`src/rtl/pc.sv`:
```
// Program counter state register: loads the next PC on every rising edge.
// Stalls are made upstream by feeding pc_o back into nxt_pc_i.
module pc #(
    parameter int unsigned             WIDTH     = 32,
    parameter logic [WIDTH-1:0]        RESET_VAL = '0
) (
    input  logic             clk_i,
    input  logic             rst_ni,
    input  logic [WIDTH-1:0] nxt_pc_i,
    output logic [WIDTH-1:0] pc_o
);

    logic [WIDTH-1:0] pc_q;

    // Stored verbatim: no masking, increment or X sanitising.
    always_ff @(posedge clk_i or negedge rst_ni) begin
        if (!rst_ni) begin
            pc_q <= RESET_VAL;
        end else begin
            pc_q <= nxt_pc_i;
        end
    end

    assign pc_o = pc_q;

endmodule

```
`config.mk`:
```
export PLATFORM = asap7
export DESIGN_NAME = pc
export DESIGN_NICKNAME = d
export VERILOG_FILES = /design/src/rtl/pc.sv
export SDC_FILE = /design/constraint.sdc
export NUM_CORES = 1
export LEC_CHECK = 0
export BUFFER_PORTS_ARGS = -buffer_cell BUFx2_ASAP7_75t_R
export CORE_MARGIN = 0.5
export CORE_UTILIZATION = 47
export CORNER = TC
export DETAILED_ROUTE_END_ITERATION = 8
export GPL_TIMING_DRIVEN = 0
export HOLD_SLACK_MARGIN = 10.0
export MAX_ROUTING_LAYER = M5
export PLACE_DENSITY = 0.82
export SYNTH_ARGS = -nofsm -noshare
export SYNTH_HDL_FRONTEND = slang
export SYNTH_SLANG_ARGS = --single-unit
```
`constraint.sdc`:
```
# times in ps, capacitances in fF
create_clock -name clk_i -period 280 [get_ports clk_i]
set_clock_uncertainty 20 [all_clocks]
set_input_delay 42 -clock clk_i [delete_from_list [all_inputs] [get_ports clk_i]]
set_output_delay 42 -clock clk_i [all_outputs]
set_load 1 [all_outputs]
```
==> results of run 1 <==
[cell usage after synthesis]
library cell / count / area share (%)
DFFASRHQNx1: 32 / 84
INVx3: 32 / 16
TIEHIx1: 1 / 0.30
[metrics by stage]
stage | setup WS (ps) | hold slack (ps)
2_1_floorplan | 149 | 0.837
3_3_place_gp | 131 | 27.4
3_5_place_dp | 128 | 27.5
[cell families after synthesis]
kind of cell           Yosys count  share of synthesized area, %
flip-flops                      32                          83.6
buffers and inverters           32                          16.1
other                            1                         0.302
==> impl_metrics.py, run 1 <==
metrics = {
    "logic_synthesis": {
        "postSynthCellCount": 65,
        "synth.distinct_cells": 3,
        "syn_area_um2": 14.5,
        "avgSynthCellArea_um2": 0.223,
        "ys_ff_latch": 32,
        "yosys_warnings": 1,
        "yosysSeqAreaShare_pct": 83.6,
    },
    "floorplan": {
        "start_util_pct": 48.8,
        "ios": 66,
        "rows": 20,
        "die_w_um": 6.56,
        "die_h_um": 6.56,
    },
    "placed_design": {
        "gp_congestion": 0.571,
        "postPlaceCellArea_um2": 21.8,
        "hpwl_um": 197,
        "portBuffers": 65,
        "dp.cells": 201,
    },
    "clock_network": {
        "hold_buffers": 98,
        "cts_resized": 0,
        "post-cts-setup-buffer-count": 0,
        "numCtsBuffers": 5,
        "clockBufferDepth": 2,
        "clock-sinks": 32,
        "root_buffer": "BUFx2",
        "htree_num_levels": 2,
    },
    "outcome": {
        "error": "[ERROR DPL-0033] detailed placement checks failed during check placement.",
        "status": "stopped before the end",
        "lastStage": "clock tree synthesis",
    },
}
==> inputs of run 2 (changes only) <==
- CORE_AREA: not set -> 0.5 0.5 8.6 8.8
- CORE_MARGIN: 0.5 -> not set
- CORE_UTILIZATION: 47 -> not set
- DIE_AREA: not set -> 0 0 9.1 9.3
- HOLD_SLACK_MARGIN: 10.0 -> not set
- MAX_ROUTING_LAYER: M5 -> not set
- PLACE_DENSITY: 0.82 -> not set
- PLACE_DENSITY_LB_ADDON: not set -> 0.15
==> run 2 against run 1 <==
The run now ends clean. Synthesized cell count is the same. Area after synthesis stayed put.
==> impl_metrics.py, run 2 <==
metrics = {
    "outcome": {
        "status": "completed",
    },
    "sta": {
        "fin_tns_setup_ps": 0,
        "final.min_clock_period_ps": 208,
        "rsz0062_at_grt": "false",
        "max_freq_mhz": 4810,
        "post-route-period-util_pct": 74.2,
        "slew_viol_final": 0,
        "setup_viol": 0,
        "hold_viol": 0,
        "relSlewSlack_pct": 58.1,
        "tightest_slew_ps": 134,
    },
    "critical_path": {
        "worstSetupPathType": "reg2out",
        "critical_path_required_ps": 218,
        "end_kind": "output pin",
        "crit_arrival_ps": 146,
        "start_kind": "flop",
        "crit_fanout": 1,
    },
    "logic_synthesis": {
        "syn_area_um2": 14.5,
        "synth_common_cells": "DFFASRHQNx1, INVx3, TIEHIx1",
        "synth_top_area_share_pct": 83.6,
        "synthArstFlopShare_pct": 100,
        "yosys_warnings": 1,
        "synth.distinct_cells": 3,
        "yosysSeqAreaShare_pct": 83.6,
        "yosysTopAreaCell": "DFFASRHQNx1",
        "ys_ff_latch": 32,
        "postSynthCellCount": 65,
        "synth_flop_cell": "DFFASRHQNx1",
        "yosys-top-cells-area": "DFFASRHQNx1, INVx3, TIEHIx1",
        "avgSynthCellArea_um2": 0.223,
    },
    "hold_path": {
        "min_delay_path_depth": 3,
        "hold_path_class": "in2reg",
    },
    "placed_design": {
        "hpwl_um": 189,
        "postPlaceCellArea_um2": 22.4,
        "gp_congestion": 0.503,
        "portBuffers": 65,
    },
    "floorplan": {
        "die_h_um": 9.30,
        "die_w_um": 9.10,
        "rows": 30,
        "start_util_pct": 22.3,
        "dieArea_um2": 84.6,
        "ios": 66,
        "core_um2": 65.2,
    },
    "clock_network": {
        "clkTransAtPathRegs_ps": 28,
        "clock-sinks": 32,
        "root_buffer": "BUFx2",
        "clockBufferDepth": 2,
        "cts_resized": 0,
        "numCtsBuffers": 5,
        "htree_num_levels": 2,
        "post-cts-setup-buffer-count": 0,
        "cts_tree": "built",
    },
    "global_route": {
        "grt_first_pass_wirelength_um": 467,
        "track_usage_pct": 4.53,
        "grt_overflow": 0,
        "grt_pass1_vias": 1329,
        "grt_max_degree": 33,
    },
    "route": {
        "num_vias": 1207,
        "drtIter0Drc": 5,
        "drtAntennaViolNets": 0,
        "drt-vias-per-instance": 3.89,
        "routedWlPerCell_um": 0.874,
        "post-route-drc-count": 0,
        "drtPass1Iterations": 2,
        "wl_um": 271,
    },
    "layout": {
        "drive_above_1_share_pct": 74.4,
        "antenna_cells": 0,
        "fin_area_um2": 29.0,
        "final_cell_mix": "BUFx2, INVx3, DFFASRHQNx1, TIEHIx1, BUFx10",
        "multi_input_area_um2": 0,
        "num-multi-input-gates": 0,
        "largest_reg_flops": 32,
        "nets": 284,
        "final_common_cell": "BUFx2",
        "synthToLayoutAreaGrowth_pct": 99.7,
        "fin_util_pct": 44.5,
    },
    "run": {
        "maxCapViolations": 0,
    },
    "power": {
        "switching_power_mw": 0.0637,
        "p_leak_nw": 19.0,
        "pwr-share-clk_pct": 32.4,
        "power_mw": 0.241,
        "switching_share_pct": 26.4,
        "power_density_nw_per_um2": 8320,
        "vdd_drop_max_v": 0.00164,
        "power_frac_seq_pct": 48.8,
        "intPower_mw": 0.177,
        "pwr-share-comb_pct": 18.8,
    },
}
## run 2: cell counts after synthesis
Identical to the previous run, type by type.
## run 2: kinds of logic after synthesis
| family | synth area share, % |
|---|---|
| DFF | 83.6 |
| buffers and inverters | 16.1 |
| other | 0.302 |
## run 2: cell type report
type,instances,area [um2]
repair buffers,147,10.7
inverters,32,2.33
clock buffers,7,0.642
well taps,60,1.75
flip-flops and latches,32,12.1
fillers,366,36.2
tie cells,32,1.40
## run 2: final timing paths
check / from / endpoint
max in group asynchronous: rst_ni / pc_o[20]
min: nxt_pc_i[11] / pc_o[11]
min in group asynchronous: rst_ni / pc_o[30]
max: pc_o[9] / pc_o[9]
## run 2: per-stage QoR
stage	std cells	hold WS (ps)	worst slack [ps]
after CTS	298	0.0455	68.0
after global routing	310	0.0595	63.1
after detailed placement	221	27.5	129
after global placement	221	27.4	130
after floorplan	96	0.837	149
final	310	3.63	72.2
## run 2: power groups by stage
stage | clock [mW] | sequential, mW | combinational (mW)
after floorplan | 0 | 0.121 | 0.00808
after global placement | 0 | 0.121 | 0.0264
after detailed placement | 0 | 0.121 | 0.0266
after CTS | 0.0815 | 0.118 | 0.0428
after global routing | 0.0841 | 0.118 | 0.0484
final | 0.0782 | 0.118 | 0.0454
## run 2: critical path, stage by stage (launching register included)
cell and delay, ps:
DFFASRHQNx1 68, INVx3 10, BUFx2 19
## run 2: timing repair
action / in CTS / in global routing
endpoints found under the hold margin: 64 / 12
hold buffers: 70 / 12
endpoints found under the setup margin: 0 / 0
## run 2: routing by layer
metal  vias up  track usage, %  routed length [um]  part of all wire (%)
M1         498               -                   -                     -
M2         587            7.09                  73                    27
M3          81            9.88                 146                    54
M4          41            2.17                  28                    10
M5           0            2.90                  23                   8.5
M6           0               0                   0                     0
M7           -               0                   0                     0
No activity file was read; power rests on OpenSTA's default activity.
==> inputs of run 3 (changes only) <==
- clock period: 280 -> 170 ps (I/O delays scaled with it)
==> run 3 against run 2 <==
The flow now finishes with violations (setup timing). Clock power increased by 64%. Sequential share of layout area decreased by 3.4 points. Combinational power increased by 100%. Total power increased by 71%. Flip-flop and latch count unchanged. Die area unchanged. Highest routed layer unchanged. Critical path type unchanged. Utilization increased by 4.0 points. First-iteration DRC count increased by 80%. Global-route usage increased by 0.55 points. Non-clock buffer count increased by 29. Final area increased by 8.9%. Worst setup slack got worse by 92 ps. Critical endpoint is now pc_o[28].
==> impl_metrics.py, run 3 (synthesis gave the netlist of run 2 again) <==
metrics = {
    "run": {
        "maxCapViolations": 0,
    },
    "clock_network": {
        "clkTransAtPathRegs_ps": 28,
        "numCtsBuffers": 5,
        "clockBufferDepth": 2,
        "root_buffer": "BUFx2",
        "post-cts-setup-buffer-count": 0,
        "htree_num_levels": 2,
        "clock-sinks": 32,
        "cts_tree": "built",
    },
    "layout": {
        "nFillCells": 367,
        "final_common_cell": "BUFx2",
        "largest_reg_flops": 32,
        "antenna_cells": 0,
        "drive_above_1_share_pct": 77.1,
        "nets": 313,
        "fin_util_pct": 48.4,
        "multi_input_area_um2": 0,
        "final_cell_mix": "BUFx2, INVx3, BUFx3, DFFASRHQNx1, TIEHIx1",
        "num-multi-input-gates": 0,
        "synthToLayoutAreaGrowth_pct": 117,
    },
    "sta": {
        "relSlewSlack_pct": 57.6,
        "slew_viol_final": 0,
        "setup_viol": 32,
        "final.min_clock_period_ps": 190,
        "rsz0062_at_grt": "true",
        "hold_viol": 0,
        "fin_tns_setup_ps": -598,
        "finalWorstSetupSlack_ps": -20.1,
        "max_freq_mhz": 5260,
        "holdWs_ps": 4.25,
        "post-route-period-util_pct": 112,
        "tightest_slew_ps": 136,
    },
    "placed_design": {
        "hpwl_um": 189,
        "portBuffers": 65,
        "gp_congestion": 0.503,
    },
    "critical_path": {
        "worstSetupPathType": "reg2out",
        "critical_path_required_ps": 125,
        "end_kind": "output pin",
        "start_kind": "flop",
        "crit_arrival_ps": 145,
        "crit_fanout": 1,
    },
    "route": {
        "wl_um": 315,
        "num_vias": 1345,
        "drtIter0Drc": 9,
        "drtPass1Iterations": 2,
        "drtAntennaViolNets": 0,
        "routedWlPerCell_um": 0.929,
        "drt-vias-per-instance": 3.97,
        "post-route-drc-count": 0,
    },
    "global_route": {
        "grt_pass1_vias": 1492,
        "grt_max_degree": 33,
        "track_usage_pct": 5.09,
        "grt_first_pass_wirelength_um": 519,
        "grt_overflow": 0,
    },
    "floorplan": {
        "die_w_um": 9.10,
        "ios": 66,
        "start_util_pct": 22.3,
        "rows": 30,
        "core_um2": 65.2,
        "dieArea_um2": 84.6,
        "die_h_um": 9.30,
    },
    "power": {
        "power_mw": 0.413,
        "p_leak_nw": 22.1,
        "power_density_nw_per_um2": 13100,
        "vdd_drop_max_v": 0.00268,
    },
    "outcome": {
        "violations": "setup timing",
        "status": "complete, but fails checks",
    },
    "hold_path": {
        "hold_path_class": "in2reg",
    },
}
-- run 3: cell count changes in the layout (fill, tap and decap cells not counted), sizes merged --
cell and change:
BUF +29
-- run 3: area by class of cell --
| type | count | area (um2) | share of cell area (%) |
|---|---|---|---|
| well taps | 60 | 1.75 | 5.55 |
| repair buffers | 176 | 13.3 | 42.1 |
| inverters | 32 | 2.33 | 7.39 |
| flip-flops and latches | 32 | 12.1 | 38.4 |
| clock buffers | 7 | 0.642 | 2.03 |
| tie cells | 32 | 1.40 | 4.44 |
-- run 3: worst paths after layout --
check	from	to	slack [ps]	cells after the start
max	pc_o[28]	pc_o[28]	-20	2
min	nxt_pc_i[19]	pc_o[19]	4	4
max in group asynchronous	rst_ni	pc_o[4]	92	3
min in group asynchronous	rst_ni	pc_o[10]	5	3
-- run 3: worst max-delay path, stage by stage (launching register included) --
cell and delay [ps]:
DFFASRHQNx1 68, INVx3 10, BUFx3 17
-- run 3: what timing repair did --
item	4_1_cts	5_1_grt
hold buffers	99	12
setup endpoints to repair	32	32
pin swaps	0	0
endpoints found under the hold margin	64	12
resized for setup	32	0
-- run 3: where the power goes --
| part | leakage [nW] | internal [mW] | switching, mW |
|---|---|---|---|
| combinational | 15.6 | 0.0595 | 0.0315 |
| sequential | 5.77 | 0.185 | 0.00850 |
| clock | 0.716 | 0.0603 | 0.0680 |
-- run 3: stage by stage --
step | instances | instance area, um2 | setup slack, ps
final | 339 | 31.6 | -20.1
after global routing | 339 | 31.6 | -29.1
after CTS | 327 | 30.7 | -24.0
after detailed placement | 221 | 22.4 | 35.7
after global placement | 221 | 22.4 | 36.1
after floorplan | 96 | 15.9 | 55.7
-- run 3: routing by layer --
layer  track usage (%)  part of all wire [%]  wire length [um]  up-vias
M1                   -                     -                 -      556
M2                7.19                    25                79      665
M3                11.7                    57               178       81
M4                1.97                   8.6                27       43
M5                3.70                   9.2                29        0
M6                   0                     0                 0        0
M7                   0                     0                 0        -
==> inputs of run 4 (changes only) <==
- CTS_BUF_LIST: not set -> BUFx16f_ASAP7_75t_R
==> run 4 against run 3 <==
The flow still finishes with violations (setup timing). Combinational power shrank 20%. Total power rose by 37%. Fmax up 9.1%. Worst setup slack better by 16 ps. Sequential share of layout area is 3.0 points higher. Non-clock buffer count decreased by 46. Critical endpoint is now pc_o[18]. Highest routed layer unchanged.
==> impl_metrics.py, run 4 (synthesis gave the netlist of run 2 again) <==
metrics = {
    "sta": {
        "slew_viol_final": 0,
        "fin_tns_setup_ps": -94.9,
        "final.min_clock_period_ps": 174,
        "setup_viol": 32,
        "finalWorstSetupSlack_ps": -4.23,
        "holdWs_ps": 2.59,
        "relSlewSlack_pct": 57.8,
        "post-route-period-util_pct": 102,
        "tightest_slew_ps": 135,
        "rsz0062_at_grt": "true",
        "hold_viol": 0,
        "max_freq_mhz": 5740,
    },
    "critical_path": {
        "end_kind": "output pin",
        "crit_start": "pc_o[18]",
        "start_kind": "flop",
        "crit_fanout": 1,
        "cpPeakStageDelay_ps": 63,
        "critical_path_required_ps": 125,
        "crit_arrival_ps": 129,
        "worstPathCellList": "INVx3 > BUFx3",
        "crit_slowest_cell": "DFFASRHQNx1",
        "worstSetupPathType": "reg2out",
    },
    "route": {
        "wl_um": 259,
        "post-route-drc-count": 0,
        "m4_length_um": 28,
        "routedWlPerCell_um": 0.884,
        "drt-vias-per-instance": 3.94,
        "drt-m2-wl_um": 69,
        "drtPass1Iterations": 2,
        "dr_wl_m3_um": 138,
        "drtAntennaViolNets": 0,
        "drtIter0Drc": 6,
        "num_vias": 1154,
    },
    "layout": {
        "final_common_cell": "BUFx2",
        "multi_input_area_um2": 0,
        "final_cell_mix": "BUFx2, INVx3, BUFx3, DFFASRHQNx1, TIEHIx1",
        "num-multi-input-gates": 0,
        "largest_reg_flops": 32,
        "drive_above_1_share_pct": 72.1,
        "synthToLayoutAreaGrowth_pct": 102,
        "fin_cells": 293,
        "antenna_cells": 0,
        "fin_util_pct": 44.9,
        "nets": 267,
    },
    "clock_network": {
        "numCtsBuffers": 5,
        "clkTransAtPathRegs_ps": 9,
        "htree_num_levels": 2,
        "clock-sinks": 32,
        "clockBufferDepth": 2,
        "cts_tree": "built",
        "root_buffer": "BUFx16f",
    },
    "run": {
        "maxCapViolations": 0,
    },
    "global_route": {
        "grt_first_pass_wirelength_um": 463,
        "grt_max_degree": 33,
        "grt_pass1_vias": 1296,
        "grt_overflow": 0,
        "track_usage_pct": 4.47,
    },
    "placed_design": {
        "gp_congestion": 0.503,
        "dp.cells": 221,
        "portBuffers": 65,
        "hpwl_um": 189,
    },
    "floorplan": {
        "die_h_um": 9.30,
        "ios": 66,
        "start_util_pct": 22.3,
        "core_um2": 65.2,
        "die_w_um": 9.10,
        "dieArea_um2": 84.6,
        "rows": 30,
    },
    "outcome": {
        "violations": "setup timing",
        "status": "complete, but fails checks",
    },
    "power": {
        "p_leak_nw": 20.8,
        "power_density_nw_per_um2": 19300,
        "vdd_drop_max_v": 0.00627,
    },
    "hold_path": {
        "hold_path_class": "in2reg",
        "holdCritStartpoint": "nxt_pc_i[26]",
    },
}
run 4: cell types whose count changed in the layout (fill, tap and decap cells not counted), sizes merged:
cell	previous run	this run
BUF	183	135
INV	32	34
run 4: path summary, 6_finish.rpt:
path | endpoint | slack (ps) | cells after the start
max in group asynchronous | pc_o[19] | 96 | 2
max | pc_o[18] | -4 | 2
min | pc_o[26] | 3 | 3
min in group asynchronous | pc_o[30] | 5 | 2
run 4: critical path: cells and delay by family (launching register included):
kind / cells / cell delay, ps
buf+inv: 2 / 26
flops: 1 / 63
run 4: layout make-up:
class                   count  area, um2
repair buffers            130       9.94
inverters                  32       2.33
fillers                   373       35.9
clock buffers               5       1.60
flip-flops and latches     32       12.1
clock inverters             2      0.102
well taps                  60       1.75
tie cells                  32       1.40
run 4: where the power goes:
| part | switching (mW) | internal, mW |
|---|---|---|
| sequential | 0.00852 | 0.188 |
| clock | 0.0901 | 0.205 |
| combinational | 0.0268 | 0.0461 |
run 4: timing repair:
action	4_1_cts	5_1_grt
hold buffers	65	0
endpoints found under the setup margin	32	32
setup buffers	0	0
gates cloned	0	0
hold endpoints to repair	64	0
resized for setup	32	0
run 4: metal layers:
layer	vias to the layer above	part of all wire [%]	GRT usage, %
M2	566	27	6.94
M6	0	0	0
M1	464	-	-
M3	78	53	9.54
M5	0	8.9	3.15
M7	-	0	0
M4	46	11	2.17
run 4: metrics by stage:
stage | instance area [um2] | setup WS [ps] | total power, mW
3_5_place_dp | 22.4 | 35.7 | 0.243
4_1_cts | 29.3 | -5.38 | 0.570
3_3_place_gp | 22.4 | 36.1 | 0.242
6_report | 29.3 | -4.23 | 0.564
5_1_grt | 29.3 | -8.19 | 0.580
2_1_floorplan | 15.9 | 55.7 | 0.212
